===== config.mk =====
export PLATFORM = ihp-sg13g2
export DESIGN_NAME = divider_11
export DESIGN_NICKNAME = d
export VERILOG_FILES = /design/src/rtl/divider_pkg.sv /design/src/rtl/divider_step.sv /design/src/rtl/divider_11.sv
export SDC_FILE = /design/constraint.sdc
export NUM_CORES = 1
export LEC_CHECK = 0
export BUFFER_PORTS_ARGS = -buffer_cell sg13g2_buf_2
export CAP_MARGIN = 5
export CORE_UTILIZATION = 50
export CTS_BUF_LIST = sg13g2_buf_4
export DETAILED_ROUTE_END_ITERATION = 6
export HOLD_SLACK_MARGIN = 0.15
export PLACE_DENSITY = 0.73
export SLEW_MARGIN = 20
export SYNTH_ARGS = -nofsm -noshare
export SYNTH_HDL_FRONTEND = slang
export SYNTH_HIERARCHICAL = 1
export SYNTH_SLANG_ARGS = --single-unit

===== constraint.sdc =====
create_clock -name clk -period 2.5 [get_ports clk]
set_input_delay 0.375 -clock clk [delete_from_list [all_inputs] [get_ports clk]]
set_output_delay 0.375 -clock clk [all_outputs]
set_load 0.05 [all_outputs]

===== src/rtl/divider_pkg.sv =====
// Shared types and constants for the iterative mantissa divider.
package divider_pkg;

    localparam int DIV_WIDTH = 11;

    typedef enum logic [1:0] {
        IDLE = 2'd0,
        BUSY = 2'd1,
        DONE = 2'd2
    } div_state_t;

    // Partial remainder: one bit wider than the divisor.
    typedef logic [DIV_WIDTH:0] div_rem_t;

endpackage : divider_pkg


===== src/rtl/divider_step.sv =====
// One combinational restoring-division step: shift in the next dividend
// bit, try to subtract the divisor, keep the difference when it does not
// borrow. The subtraction is carried one bit wider than the partial
// remainder so the borrow out is the sign of the trial.
module divider_step
    import divider_pkg::*;
#(
    parameter int WIDTH = DIV_WIDTH
) (
    input  logic [WIDTH:0]   prem,
    input  logic             dvd_bit,
    input  logic [WIDTH-1:0] divisor,
    output logic [WIDTH:0]   prem_next,
    output logic             q_bit
);

    logic [WIDTH+1:0] shifted_s;
    logic [WIDTH+1:0] trial_s;

    // Trial subtraction and restore selection.
    always_comb begin
        shifted_s = {prem, dvd_bit};
        trial_s   = shifted_s - {2'b00, divisor};
        q_bit     = ~trial_s[WIDTH+1];
        if (q_bit) begin
            prem_next = trial_s[WIDTH:0];
        end else begin
            prem_next = shifted_s[WIDTH:0];
        end
    end

endmodule : divider_step


===== src/rtl/divider_11.sv =====
// Iterative radix-2 restoring divider: 2*WIDTH-bit dividend by WIDTH-bit
// divisor, one quotient bit per cycle, MSB first. Divide-by-zero and
// quotient overflow are detected at accept and answered in one cycle.
// Optional build macro DIVIDER_11_STICKY_EN adds the 'sticky' output
// (OR of the remainder bits) used by FP rounding.
module divider_11
    import divider_pkg::*;
#(
    parameter int WIDTH = DIV_WIDTH
) (
    input  logic               clk,
    input  logic               rst_n,
    input  logic               in_valid,
    output logic               in_ready,
    input  logic [2*WIDTH-1:0] dividend,
    input  logic [WIDTH-1:0]   divisor,
    output logic               out_valid,
    input  logic               out_ready,
    output logic [WIDTH-1:0]   quotient,
    output logic [WIDTH-1:0]   remainder,
    output logic               div_by_zero,
    output logic               overflow
`ifdef DIVIDER_11_STICKY_EN
    ,
    output logic               sticky
`endif
);

    localparam int CW = $clog2(WIDTH);

    div_state_t state_r;
    div_state_t next_state_s;

    logic [CW-1:0]    cnt_r;
    logic [WIDTH:0]   prem_r;
    logic [WIDTH-1:0] dvd_lo_r;
    logic [WIDTH-1:0] dvs_r;
    logic [WIDTH-1:0] quo_r;

    logic [WIDTH-1:0] quotient_r;
    logic [WIDTH-1:0] remainder_r;
    logic             div_by_zero_r;
    logic             overflow_r;
    logic             out_valid_r;

    logic             in_ready_s;
    logic             accept_s;
    logic             dbz_in_s;
    logic             ovf_in_s;
    logic             last_step_s;
    logic             dvd_bit_s;
    logic [WIDTH:0]   step_prem_s;
    logic             step_q_s;
    logic [WIDTH-1:0] quo_next_s;

    // Handshake and fast-path decode from current state and inputs.
    always_comb begin
        in_ready_s  = (state_r == IDLE);
        accept_s    = in_valid & in_ready_s;
        dbz_in_s    = (divisor == {WIDTH{1'b0}});
        ovf_in_s    = (dividend[2*WIDTH-1:WIDTH] >= divisor);
        last_step_s = (state_r == BUSY) && (cnt_r == {CW{1'b0}});
    end

    // The counter doubles as the index of the next low dividend bit and of
    // the quotient bit being produced, so no shift registers are needed.
    always_comb begin
        dvd_bit_s             = dvd_lo_r[cnt_r];
        quo_next_s            = quo_r;
        quo_next_s[cnt_r]     = step_q_s;
    end

    divider_step #(
        .WIDTH (WIDTH)
    ) u_step (
        .prem      (prem_r),
        .dvd_bit   (dvd_bit_s),
        .divisor   (dvs_r),
        .prem_next (step_prem_s),
        .q_bit     (step_q_s)
    );

    // State register.
    always_ff @(posedge clk or negedge rst_n) begin
        if (!rst_n) begin
            state_r <= IDLE;
        end else begin
            state_r <= next_state_s;
        end
    end

    // Next-state logic.
    always_comb begin
        next_state_s = state_r;
        case (state_r)
            IDLE: begin
                if (accept_s) begin
                    if (dbz_in_s || ovf_in_s) begin
                        next_state_s = DONE;
                    end else begin
                        next_state_s = BUSY;
                    end
                end else begin
                    next_state_s = IDLE;
                end
            end
            BUSY: begin
                if (cnt_r == {CW{1'b0}}) begin
                    next_state_s = DONE;
                end else begin
                    next_state_s = BUSY;
                end
            end
            DONE: begin
                if (out_valid_r && out_ready) begin
                    next_state_s = IDLE;
                end else begin
                    next_state_s = DONE;
                end
            end
            default: begin
                next_state_s = IDLE;
            end
        endcase
    end

    // Working registers: operand capture on accept, one step per BUSY cycle.
    always_ff @(posedge clk or negedge rst_n) begin
        if (!rst_n) begin
            cnt_r    <= {CW{1'b0}};
            prem_r   <= {(WIDTH+1){1'b0}};
            dvd_lo_r <= {WIDTH{1'b0}};
            dvs_r    <= {WIDTH{1'b0}};
            quo_r    <= {WIDTH{1'b0}};
        end else if (accept_s) begin
            cnt_r    <= CW'(WIDTH-1);
            prem_r   <= {1'b0, dividend[2*WIDTH-1:WIDTH]};
            dvd_lo_r <= dividend[WIDTH-1:0];
            dvs_r    <= divisor;
            quo_r    <= {WIDTH{1'b0}};
        end else if (state_r == BUSY) begin
            cnt_r    <= cnt_r - CW'(1);
            prem_r   <= step_prem_s;
            quo_r    <= quo_next_s;
        end else begin
            cnt_r    <= cnt_r;
            prem_r   <= prem_r;
            quo_r    <= quo_r;
        end
    end

    // Result registers: written on a fast-path accept or on the final step,
    // held while the consumer stalls.
    always_ff @(posedge clk or negedge rst_n) begin
        if (!rst_n) begin
            quotient_r    <= {WIDTH{1'b0}};
            remainder_r   <= {WIDTH{1'b0}};
            div_by_zero_r <= 1'b0;
            overflow_r    <= 1'b0;
            out_valid_r   <= 1'b0;
        end else if (accept_s && dbz_in_s) begin
            quotient_r    <= {WIDTH{1'b1}};
            remainder_r   <= dividend[WIDTH-1:0];
            div_by_zero_r <= 1'b1;
            overflow_r    <= 1'b0;
            out_valid_r   <= 1'b1;
        end else if (accept_s && ovf_in_s) begin
            quotient_r    <= {WIDTH{1'b1}};
            remainder_r   <= {WIDTH{1'b0}};
            div_by_zero_r <= 1'b0;
            overflow_r    <= 1'b1;
            out_valid_r   <= 1'b1;
        end else if (last_step_s) begin
            quotient_r    <= quo_next_s;
            remainder_r   <= step_prem_s[WIDTH-1:0];
            div_by_zero_r <= 1'b0;
            overflow_r    <= 1'b0;
            out_valid_r   <= 1'b1;
        end else if (out_valid_r && out_ready) begin
            out_valid_r   <= 1'b0;
        end else begin
            out_valid_r   <= out_valid_r;
        end
    end

`ifdef DIVIDER_11_STICKY_EN
    logic sticky_r;

    // Sticky bit tracks the remainder written alongside it.
    always_ff @(posedge clk or negedge rst_n) begin
        if (!rst_n) begin
            sticky_r <= 1'b0;
        end else if (accept_s && dbz_in_s) begin
            sticky_r <= |dividend[WIDTH-1:0];
        end else if (accept_s && ovf_in_s) begin
            sticky_r <= 1'b0;
        end else if (last_step_s) begin
            sticky_r <= |step_prem_s[WIDTH-1:0];
        end else begin
            sticky_r <= sticky_r;
        end
    end

    assign sticky = sticky_r;
`endif

    assign in_ready    = in_ready_s;
    assign out_valid   = out_valid_r;
    assign quotient    = quotient_r;
    assign remainder   = remainder_r;
    assign div_by_zero = div_by_zero_r;
    assign overflow    = overflow_r;

endmodule : divider_11


==> results by stage, run 1 <==
Global route:
- The first-pass GRT wire length is 34.3 mm.
- For this run, the total global-route usage over all layers was measured as 0.102.
- The via count of the first global-routing pass came to 5165.
- Entering global routing, the biggest net connects 17 pins.
- The number of antenna violations at the first check in global routing was 0.
- The overflow left after global routing is 0.

Placement:
- The final estimated routing congestion in global placement is roughly 0.55.
- The number of placed cells counting well taps is 755.
- Detailed placement ended at an HPWL of roughly 17 mm.
- The post-placement worst setup slack is -0.166 ns.
- The standard cell area after detailed placement is 10200 um2.
- The number of buffers inserted by port buffering is 62.

Timing:
- Summed over all failing endpoints, the final setup total negative slack is -2.01 ns.
- For the pin with the worst max-slew slack, the measured transition is approximately 0.37 ns.
- The fmax is between 0.3 and 0.4 GHz.
- The number of max-fanout violations in the final report was 1.
- Setup violations remaining at the end of the flow were counted as 34.
- The final count of hold timing violations came to 0.
- The final critical-path required period is between 2 and 3 ns.
- In the finished design, the share of the clock period the worst path needs comes to 1.06.
- The post-route worst setup slack is -0.148 ns.
- In this run the tightest slew margin relative to its limit is 0.852.
- The final clock skew is a little over 0.01 ns.
- Setup repair after global routing could not meet its margin everywhere.
- The final count of pins violating max slew is 0.

Setup path:
- STA puts the critical path data arrival time at approximately 2.8 ns.
- The critical path's most frequent cell is a221oi_1.
- The critical path contains buffers and inverters numbering 4 combined.
- The reg-to-reg startpoint is cnt_r[0].
- The critical path is of the reg2reg type.
- The largest delay contributor family on the critical path is compound AO/OA/AOI/OAI gates.
- The maximum fanout encountered on the critical timing path is 4.
- The required time of the worst setup path is around 2.7 ns.
- The critical path depth in cells is 20.
- The worst setup path is captured at a flop.
- The worst register-to-register path has a depth of 20.
- The largest incremental delay on the critical path is about 0.23 ns.
- The signal on the critical path passes through mux2_1 > a22oi_1 > nor2_1 > a221oi_1 > inv_1 > nand2b_2 > a221oi_1 > a21o_1 > a221oi_1 > o21ai_1 > a21o_1 > nand2_2 > buf_1 > buf_1 > o21ai_1 > nand4_1 > buf_4 > o21ai_1 > and2_1 > a221oi_1.
- Tracing the worst setup path back leads to its startpoint at cnt_r[0].
- The sort of element at the start of the critical path is a flop.
- The slowest stage of the critical path is the dfrbpq_2 cell.

Cells and area:
- The most common library cell in the layout ignoring fill and taps is buf_1.
- The finished layout holds 795 standard cells, fillers aside.
- After the last flow step, the layout net total stands at 829.
- 0 antenna diodes ended up in the layout.
- The area growth from synthesis to layout is 17.0%.
- Leaving out fill and tap cells, the most frequent cells in the layout are buf_1, nand2_1, buf_2.
- In the final layout, the share of cells above drive strength 1 is 0.172.
- The area of all placed cells without fillers is between 10000 and 15000 um2.

Pwr:
- For this design the ratio of total power to cell area is just over 700 nW/um2.
- IR analysis of the VDD net gives a maximum drop of ~0.010 V.
- The leakage power is about 0.5 uW.

Clock tree:
- The number of hold buffers added after CTS was 0.
- The H-tree was split into 4 levels.
- The number of clock sinks is 75.
- The clock latency of the later-clocked register in the worst-skew pair is between 0.2 and 0.3 ns.
- TritonCTS built the clock tree.
- In this run the clock root is driven by a buf_4.
- The clock passes through at most 2 buffers.
- Clock-pin slew was measured on the worst setup and hold paths at around 0.05 ns.
- In this run, CTS created clock tree buffers numbering 17.

Drt:
- Detailed routing inserted a total of 5304 vias.
- The first detailed-routing pass ran for 5 iterations.
- The detail-routed net length per standard cell is ~28 um.
- The post-route antenna net violation count is 0.
- The final routed DRC violation total is 0.
- After the first detailed-routing iteration, the DRC count stood at 365.
- For this block, the routed nets add up to 22.0 mm of wire.
- In the routed layout, each cell is associated on average with a via count of approximately 6.7.

Yosys:
- Dividing the synthesized area by the synthesized cell count gives roughly 15 um2.
- Synthesis produced a netlist whose cell count is 630.
- The net count of the mapped netlist is 667.
- In the synthesized netlist the dominant register cell turns out to be dfrbpq_1.
- The synthesized cell area is a little over 9000 um2.
- Sorting the synthesized cells by area gives the leading types as dfrbpq_1, mux2_1, nand2_1, o21ai_1, a221oi_1.
- The largest total area in the synthesized netlist belongs to dfrbpq_1.
- The sequential cell area fraction in the yosys report is 0.397.
- The area fraction of the dominant cell type after synthesis is 0.397.
- The netlist uses 34 different library cells.
- For this run, the number of Yosys warnings is 4.
- After synthesis the netlist holds a flip-flop and latch count of 75.

Floorplanning:
- The well tap count is 0.
- After floorplanning, the core was sized to cover approximately 18000 um2.
- The die boundary height is approximately 170 um.
- For this configuration, the core starts out at a cell density of 0.515.
- In this run the count of I/O pins placed on the die edge is between 60 and 70.
- The floorplan has 35 rows.
- The floorplan die area is roughly 29000 um2.
- The die is approximately 170 um wide.

Worst hold path:
- The type of the tightest min-delay check is in2reg.
- The source of the worst hold timing path is out_ready.
- The cell depth of the worst hold path is 2.

Run:
- The max-capacitance violation count is 0.

Status:
- The run finished, with violations left.
- The checks that failed: fanout limit, setup timing.
-- logic make-up after synthesis --
| kind of cell | Yosys count | share of synthesized area |
|---|---|---|
| buf+inv | 72 | 0.0607 |
| flops | 75 | 0.397 |
| xor+xnor | 9 | 0.0141 |
| simple gates | 312 | 0.294 |
| mux | 49 | 0.102 |
| compound gates | 113 | 0.132 |
-- state kept, by name, summed over array words and instances, names as in the netlist --
name and cells:
cnt_r 4, div_by_zero 1, dvd_lo_r 11, dvs_r 11, out_valid 1, overflow 1
prem_r 12, quo_r 10, quotient 11, remainder 11, state_r 2
-- synthesized netlist by cell type (4+ instances only) --
| cell | number |
|---|---|
| and3_1 | 5 |
| buf_1 | 27 |
| nor4_1 | 9 |
| nor2b_1 | 15 |
| nand2b_1 | 25 |
| a21oi_1 | 17 |
| a21o_1 | 9 |
| nand2_1 | 100 |
| nand4_1 | 13 |
| inv_1 | 35 |
| nor2_1 | 46 |
| nor3_1 | 15 |
| or4_1 | 7 |
| a22oi_1 | 18 |
| mux2_1 | 46 |
| buf_2 | 5 |
| a221oi_1 | 25 |
| and2_1 | 22 |
| o21ai_1 | 44 |
| or3_1 | 4 |
| dfrbpq_1 | 75 |
| xnor2_1 | 9 |
| nand3_1 | 37 |
-- metal layers --
| metal | vias up | wire (um) | track usage |
|---|---|---|---|
| Metal3 | 190 | 9480 | 0.153 |
| Metal1 | 2602 | - | - |
| Metal2 | 2512 | 11500 | 0.267 |
| Metal5 | - | 0 | 0 |
| Metal4 | 0 | 1040 | 0 |
-- repair_timing --
item,CTS,global route
gates resized for setup,16,34
pin swaps,26,37
setup endpoints to repair,38,44
setup buffers,18,6
-- area by class of cell --
type | count | area [um2]
Fill cell | 984 | 7130
Sequential cell | 75 | 3680
Clock buffer | 17 | 247
Inverter | 35 | 191
Timing Repair Buffer | 180 | 1550
Clock inverter | 5 | 27.2
Multi-Input combinational cell | 483 | 5150
-- path summary, 6_finish.rpt --
| check | end | slack, ns |
|---|---|---|
| max in group asynchronous | quo_r[2] | 1.46 |
| hold / removal | out_valid | 0.23 |
| setup reg to reg | remainder[6] | -0.15 |
| hold reg to reg | quo_r[10] | 0.30 |
| min in group asynchronous | remainder[4] | 0.30 |
| setup / recovery | remainder[6] | -0.15 |
-- power by group --
group | internal [uW] | switching, uW | total (uW)
Sequential | 2370 | 301 | 2670
Combinational | 2080 | 2460 | 4550
Clock | 254 | 289 | 544
Total | 4700 | 3050 | 7760
-- metrics by stage --
stage,hold slack (ns),total power [uW],util
floorplan,0.264,5430,-
global placement,0.283,6520,0.569
detailed placement,0.291,6660,0.569
CTS,0.211,7440,0.594
global route,0.199,8220,0.603
finish,0.225,7760,0.603
Note: power is estimated with default switching activity, not from simulation.
==> run 2: changes to the inputs <==
--- a/config.mk
+++ b/config.mk
@@ -12,6 +12,7 @@
 export DETAILED_ROUTE_END_ITERATION = 6
 export HOLD_SLACK_MARGIN = 0.15
 export PLACE_DENSITY = 0.73
+export RECOVER_POWER = 25
 export SLEW_MARGIN = 20
 export SYNTH_ARGS = -nofsm -noshare
 export SYNTH_HDL_FRONTEND = slang
==> results by stage, run 2 (same netlist as run 1, synthesis figures left out) <==
Timing:
- RSZ-0062 raised after global routing: yes (unchanged).
- The final number of setup-violating endpoints is 34 (unchanged).
- The final-layout worst hold slack is 0.225 ns (unchanged).
- The fmax is 0.378 GHz (about the same).
- The final clock skew came to 0.0101 ns (about the same).
- The number of max-fanout violations in the final report came to 1 (unchanged).
- The worst-case headroom to the max-slew limit was 0.852 (unchanged).
- The final count of hold timing violations was 0 (unchanged).
- The final critical-path required period is 2.65 ns (about the same).
- The final count of pins violating max slew came to 0 (unchanged).
- The transition time at the pin with the least slew margin is 0.371 ns (unchanged).
- The total negative setup slack came to -2.01 ns (about the same).
- The final cycle utilization of the critical path is 1.06 (about the same).
- The post-route worst setup slack was -0.148 ns (about the same).

Cells and area:
- The register bank with the most flops is prem_r (unchanged).
- The area growth from synthesis to layout is 17.0% (about the same).
- The total inserted antenna cells is 0 (unchanged).
- The final-stage net count came to 829 (unchanged).
- The fraction of the core area covered by cells at the end of the flow came to 0.603 (about the same).
- The number of flip-flops in the largest register is 12 (unchanged).
- The fraction of final layout cells with drive strength greater than 1 is 0.171 (was 0.172).
- The most common library cell in the layout ignoring fill and taps is buf_1 (unchanged).
- Top library cells by usage in the layout, fill and taps aside: buf_1, nand2_1, buf_2 (unchanged).

Clock tree:
- The clock latency of the later-clocked register in the worst-skew pair is 0.29 ns (about the same).
- The maximum buffer depth of the clock tree came to 2 (unchanged).
- The clock root buffer was buf_4 (unchanged).
- The hold buffer count at CTS is 0 (unchanged).
- The number of clock sinks came to 75 (unchanged).
- The number of buffers created by CTS was 17 (unchanged).
- The number of levels the H-tree was split into came to 4 (unchanged).
- The TritonCTS clock tree is done (unchanged).
- The clock-pin slew reported for the worst setup and hold paths after clock tree synthesis was 0.05 ns (about the same).

Setup path:
- The critical path's most frequent cell is a221oi_1 (unchanged).
- Ordered cell list for the critical path: mux2_1 > a22oi_1 > nor2_1 > a221oi_1 > inv_1 > nand2b_2 > a221oi_1 > a21o_1 > a221oi_1 > o21ai_1 > a21o_1 > nand2_2 > buf_1 > buf_1 > o21ai_1 > nand4_1 > buf_4 > o21ai_1 > and2_1 > a221oi_1 (unchanged).
- The largest incremental delay on the critical path came to 0.23 ns (about the same).
- The required time of the worst setup path was 2.65 ns (about the same).
- The type of the setup path with the least slack is reg2reg (unchanged).
- The sort of element at the start of the critical path was a flop (unchanged).
- The critical path capture point type was a flop (unchanged).
- The critical path arrival is 2.80 ns (about the same).
- The maximum fanout encountered on the critical timing path is 4 (unchanged).
- The cell at the slowest stage of the critical path was dfrbpq_2 (unchanged).
- The largest delay contributor family on the critical path is compound AO/OA/AOI/OAI gates (unchanged).
- The count of buffer and inverter cells on the critical path is 4 (unchanged).

Drt:
- The routed wire length is 22.0 mm (about the same).
- The detail-routed net length per standard cell is 27.7 um (about the same).
- The average via count per standard cell came to 6.67 (unchanged).
- The post-route antenna net violation count came to 0 (unchanged).
- The first-pass iteration count of the detailed router came to 5 (unchanged).
- The number of vias in the routed layout is 5304 (unchanged).
- The detailed-routing wirelength on Metal2 is 11.5 mm (about the same).
- The number of violations reported at the end of detailed-routing iteration 0 is 365 (unchanged).
- The Metal3 routed wirelength is 9.47 mm (was 9.48 mm).
- The final routed DRC violation total is 0 (unchanged).
- The length of routed Metal4 wiring came to 1.04 mm (unchanged).

Pwr:
- The total power is 7760 uW (about the same).
- The power per standard cell area was 716 nW/um2 (about the same).
- The leakage power is 0.499 uW (about the same).
- The worst ir drop on vdd was 0.0104 V (unchanged).

Global route:
- The number of antenna violations at the first check in global routing is 0 (unchanged).
- The pin count of the biggest net entering global routing is 17 (unchanged).
- The via count of the first global-routing pass is 5165 (unchanged).
- The overflow left after global routing is 0 (unchanged).
- The global-route usage over all layers was 0.102 (unchanged).
- The first-pass GRT wire length came to 34.3 mm (unchanged).

Status:
- Failing checks: fanout limit, setup timing (unchanged).
- Run status: complete, but fails checks (unchanged).

Floorplanning:
- The placeable core area is 18000 um2 (unchanged).
- The die boundary height came to 171 um (unchanged).
- The floorplan die area is 29300 um2 (unchanged).
- The placement row count was 35 (unchanged).
- The I/O pin total is 63 (unchanged).
- The well tap count is 0 (unchanged).
- The starting density of the core is 0.515 (unchanged).
- The horizontal extent of the die is 171 um (unchanged).

Run:
- The max-capacitance violation count is 0 (unchanged).

Placement:
- The number of buffers inserted by port buffering came to 62 (unchanged).
- The final estimated routing congestion in global placement is 0.550 (unchanged).
- The half-perimeter wire length after placement is 17.2 mm (unchanged).

Worst hold path:
- The type of the tightest min-delay check is in2reg (unchanged).
==> run 2: power breakdown <==
part / total (uW) / internal [uW] / switching, uW
registers: 2670 / 2370 / 302
logic: 4540 / 2080 / 2460
clock network: 544 / 254 / 290
total: 7760 / 4700 / 3050
==> run 2: per-stage QoR <==
stage	area (um2)	std cells	setup WS, ns
after global placement	10200	755	-0.0926
final	10800	795	-0.148
after detailed placement	10200	755	-0.166
after global routing	10800	795	-0.280
after floorplan	9290	630	0.0121
after CTS	10700	793	-0.0692
==> run 2: path summary, 6_finish.rpt <==
check	from	endpoint	slack (ns)	cells past startpoint
worst min register to register	quo_r[10]	quo_r[10]	0.30	2
max in group asynchronous	rst_n	quo_r[2]	1.41	4
worst max-delay path	cnt_r[0]	remainder[6]	-0.15	20
worst min-delay path	out_ready	out_valid	0.23	2
min in group asynchronous	rst_n	remainder[4]	0.35	1
worst max register to register	cnt_r[0]	remainder[6]	-0.15	20
==> run 2: repair_timing <==
item | 4_1_cts | 5_1_grt
pin swaps | 26 | 37
gates cloned | 0 | 0
endpoints found under the setup margin | 38 | 44
setup buffers | 18 | 6
gates resized for setup | 16 | 34
==> run 2: final cells by class <==
class,count,area (um2)
Clock inverter,5,27.2
Multi-Input combinational cell,483,5150
Inverter,35,191
Sequential cell,75,3680
Timing Repair Buffer,180,1550
Clock buffer,17,247
Fill cell,985,7140
==> run 2: metal layers <==
metal | share of wire | GRT usage | up-vias
Metal1 | - | - | 2602
Metal2 | 0.52 | 0.267 | 2512
Metal3 | 0.43 | 0.153 | 190
Metal4 | 0.047 | 0 | 0
Metal5 | 0 | 0 | -
==> run 3: changes to the inputs <==
--- a/config.mk
+++ b/config.mk
@@ -11,7 +11,7 @@
 export CTS_BUF_LIST = sg13g2_buf_4
 export DETAILED_ROUTE_END_ITERATION = 6
 export HOLD_SLACK_MARGIN = 0.15
-export PLACE_DENSITY = 0.73
+export PLACE_DENSITY = 0.74
 export RECOVER_POWER = 25
 export SLEW_MARGIN = 20
 export SYNTH_ARGS = -nofsm -noshare
==> results by stage, run 3 (same netlist as run 1, synthesis figures left out) <==
Pwr:
- The leakage power came to 0.502 uW (was 0.499 uW).
- The worst ir drop on vdd is 0.00690 V (was 0.0104 V).
- The power per standard cell area is 726 nW/um2 (was 716 nW/um2).

Setup path:
- The depth of the worst register-to-register path was 18 (was 20).
- The reg-to-reg startpoint is cnt_r[0] (unchanged).
- The critical path capture point type is a flop (unchanged).
- The critical path arrival came to 2.80 ns (about the same).
- The register-to-register setup slack is -0.15 ns (about the same).
- The critical path's most frequent cell is a221oi_1 (unchanged).
- Ordered cell list for the critical path: mux4_1 > a221oi_1 > inv_1 > nand2b_2 > a221oi_1 > a21o_1 > a221oi_1 > o21ai_1 > a21o_1 > nand2_2 > buf_8 > buf_16 > buf_1 > a21oi_1 > nand3_1 > o21ai_1 > and2_1 > a221oi_1 (was mux2_1 > a22oi_1 > nor2_1 > a221oi_1 > inv_1 > nand2b_2 > a221oi_1 > a21o_1 > a221oi_1 > o21ai_1 > a21o_1 > nand2_2 > buf_1 > buf_1 > o21ai_1 > nand4_1 > buf_4 > o21ai_1 > and2_1 > a221oi_1).
- The startpoint of the most critical setup path is cnt_r[0] (unchanged).
- The cell at the slowest stage of the critical path is mux4_1 (was dfrbpq_2).
- The maximum fanout encountered on the critical timing path was 8 (was 4).
- The type of the setup path with the least slack was reg2reg (unchanged).
- The sort of element at the start of the critical path is a flop (unchanged).
- The required time of the worst setup path is 2.65 ns (about the same).
- The largest incremental delay on the critical path is 0.25 ns (was 0.23 ns).

Cells and area:
- The area growth from synthesis to layout is 18.3% (was 17.0%).
- The fraction of the core area covered by cells at the end of the flow is 0.610 (was 0.603).
- The fraction of final layout cells with drive strength greater than 1 came to 0.146 (was 0.171).
- The count of fill cells added during filler insertion came to 950 (was 985).
- The most common library cell in the layout ignoring fill and taps is buf_1 (unchanged).
- The register bank with the most flops is prem_r (unchanged).
- The area of the multi-input gates is 5090 um2 (was 5150 um2).
- Top library cells by usage in the layout, fill and taps aside: buf_1, nand2_1, dfrbpq_1 (was buf_1, nand2_1, buf_2).
- The storage element area is 3680 um2 (unchanged).
- The number of flip-flops in the largest register is 12 (unchanged).
- The final-stage net count is 844 (was 829).
- The total inserted antenna cells was 0 (unchanged).

Floorplanning:
- The die boundary height is 171 um (unchanged).
- The placement row count was 35 (unchanged).
- The horizontal extent of the die is 171 um (unchanged).
- The well tap count is 0 (unchanged).
- The placeable core area is 18000 um2 (unchanged).
- The starting density of the core is 0.515 (unchanged).
- The floorplan die area is 29300 um2 (unchanged).
- The I/O pin total is 63 (unchanged).

Drt:
- The detail-routed net length per standard cell is 26.4 um (was 27.7 um).
- The number of violations reported at the end of detailed-routing iteration 0 is 467 (was 365).
- The routed wire length came to 21.4 mm (was 22.0 mm).
- The length of routed Metal4 wiring is 1.50 mm (was 1.04 mm).
- The post-route antenna net violation count is 0 (unchanged).
- The final routed DRC violation total came to 0 (unchanged).
- The Metal3 routed wirelength is 9.19 mm (was 9.47 mm).
- The average via count per standard cell is 6.51 (was 6.67).
- The first-pass iteration count of the detailed router was 5 (unchanged).
- The number of vias in the routed layout is 5275 (was 5304).
- The detailed-routing wirelength on Metal2 is 10.7 mm (was 11.5 mm).

Status:
- Run status: complete, but fails checks (unchanged).
- Failing checks: fanout limit, setup timing (unchanged).

Timing:
- The final number of setup-violating endpoints is 37 (was 34).
- The worst-case headroom to the max-slew limit is 0.874 (was 0.852).
- The number of max-fanout violations in the final report was 1 (unchanged).
- The post-route worst setup slack is -0.148 ns (about the same).
- The fmax is 0.378 GHz (about the same).
- The final count of pins violating max slew came to 0 (unchanged).
- The final-layout worst hold slack is 0.226 ns (was 0.225 ns).
- The final cycle utilization of the critical path is 1.06 (about the same).
- The final critical-path required period was 2.65 ns (about the same).
- The final clock skew is 0.0130 ns (was 0.0101 ns).
- The transition time at the pin with the least slew margin was 0.317 ns (was 0.371 ns).
- RSZ-0062 raised after global routing: yes (unchanged).
- The final count of hold timing violations is 0 (unchanged).

Global route:
- The overflow left after global routing is 0 (unchanged).
- The global-route usage over all layers was 0.0969 (was 0.102).
- The number of antenna violations at the first check in global routing is 0 (unchanged).
- The first-pass GRT wire length is 32.9 mm (was 34.3 mm).
- The pin count of the biggest net entering global routing came to 17 (unchanged).
- The via count of the first global-routing pass came to 5109 (was 5165).

Clock tree:
- The clock latency of the later-clocked register in the worst-skew pair came to 0.29 ns (about the same).
- The number of levels the H-tree was split into is 4 (unchanged).
- The maximum buffer depth of the clock tree is 2 (unchanged).
- The clock root buffer is buf_4 (unchanged).
- The clock-pin slew reported for the worst setup and hold paths after clock tree synthesis came to 0.04 ns (was 0.05 ns).
- The number of buffers created by CTS is 17 (unchanged).
- The number of clock sinks is 75 (unchanged).
- The TritonCTS clock tree is done (unchanged).
- The hold buffer count at CTS came to 0 (unchanged).

Worst hold path:
- The source of the worst hold timing path is out_ready (unchanged).
- The type of the tightest min-delay check was in2reg (unchanged).
- The cell depth of the worst hold path is 2 (unchanged).

Placement:
- The final estimated routing congestion in global placement was 0.585 (was 0.550).
- The number of buffers inserted by port buffering is 62 (unchanged).
- The half-perimeter wire length after placement came to 16.5 mm (was 17.2 mm).

Run:
- The max-capacitance violation count is 0 (unchanged).
==> run 3: cell count changes in the layout (fill, tap and decap cells not counted), moves of 2 or more <==
cell	previous run	this run
nand2_2	14	2
a21oi_2	6	4
a21oi_1	11	13
buf_2	75	70
buf_16	0	2
nand2_1	87	99
buf_1	97	115
==> run 3: final timing paths <==
check,to
setup / recovery,remainder[3]
max in group asynchronous,prem_r[8]
setup reg to reg,remainder[3]
hold reg to reg,quo_r[8]
hold / removal,out_valid
min in group asynchronous,remainder[10]
==> run 3: power by group <==
group	internal, uW	switching, uW
sequential	2370	307
clock	254	302
combinational	2270	2460
==> run 3: stage by stage <==
step                      cells  total power [uW]  area (um2)  TNS [ns]  setup WS (ns)
after global placement      755              6570       10200     -1.25         -0.121
final                       810              7960       11000     -1.98         -0.148
after detailed placement    755              6680       10200     -5.24         -0.230
after floorplan             630              5430        9290         0         0.0121
after CTS                   793              7390       10700    -0.184        -0.0681
after global routing        810              8450       11000    -10.14         -0.330
==> run 3: cell type report <==
type                       count  share of cell area
multi-input combinational    483               0.464
sequential                    75               0.336
timing repair buffer         195               0.158
clock buffer                  17              0.0225
inverter                      35              0.0174
clock inverter                 5             0.00248
==> run 3: metal layers <==
metal | GRT usage | share of wire | vias to the layer above
Metal5 | 0 | 0.0014 | -
Metal2 | 0.245 | 0.50 | 2380
Metal1 | - | - | 2643
Metal3 | 0.151 | 0.43 | 249
Metal4 | 0.00140 | 0.070 | 3
==> run 3: repair_timing <==
item                       in CTS  in global routing
pin swaps                      21                 32
setup buffers                  17                 20
gates resized for setup         9                 22
setup endpoints to repair      42                 43
==> run 3: worst max-delay path, delay by kind of cell (launching register included) <==
kind | cells | cell delay (ns)
and+or+nand+nor | 4 | 0.56
DFF | 1 | 0.22
muxes | 1 | 0.25
buffers and inverters | 4 | 0.34
AOI/OAI and AO/OA | 9 | 1.16
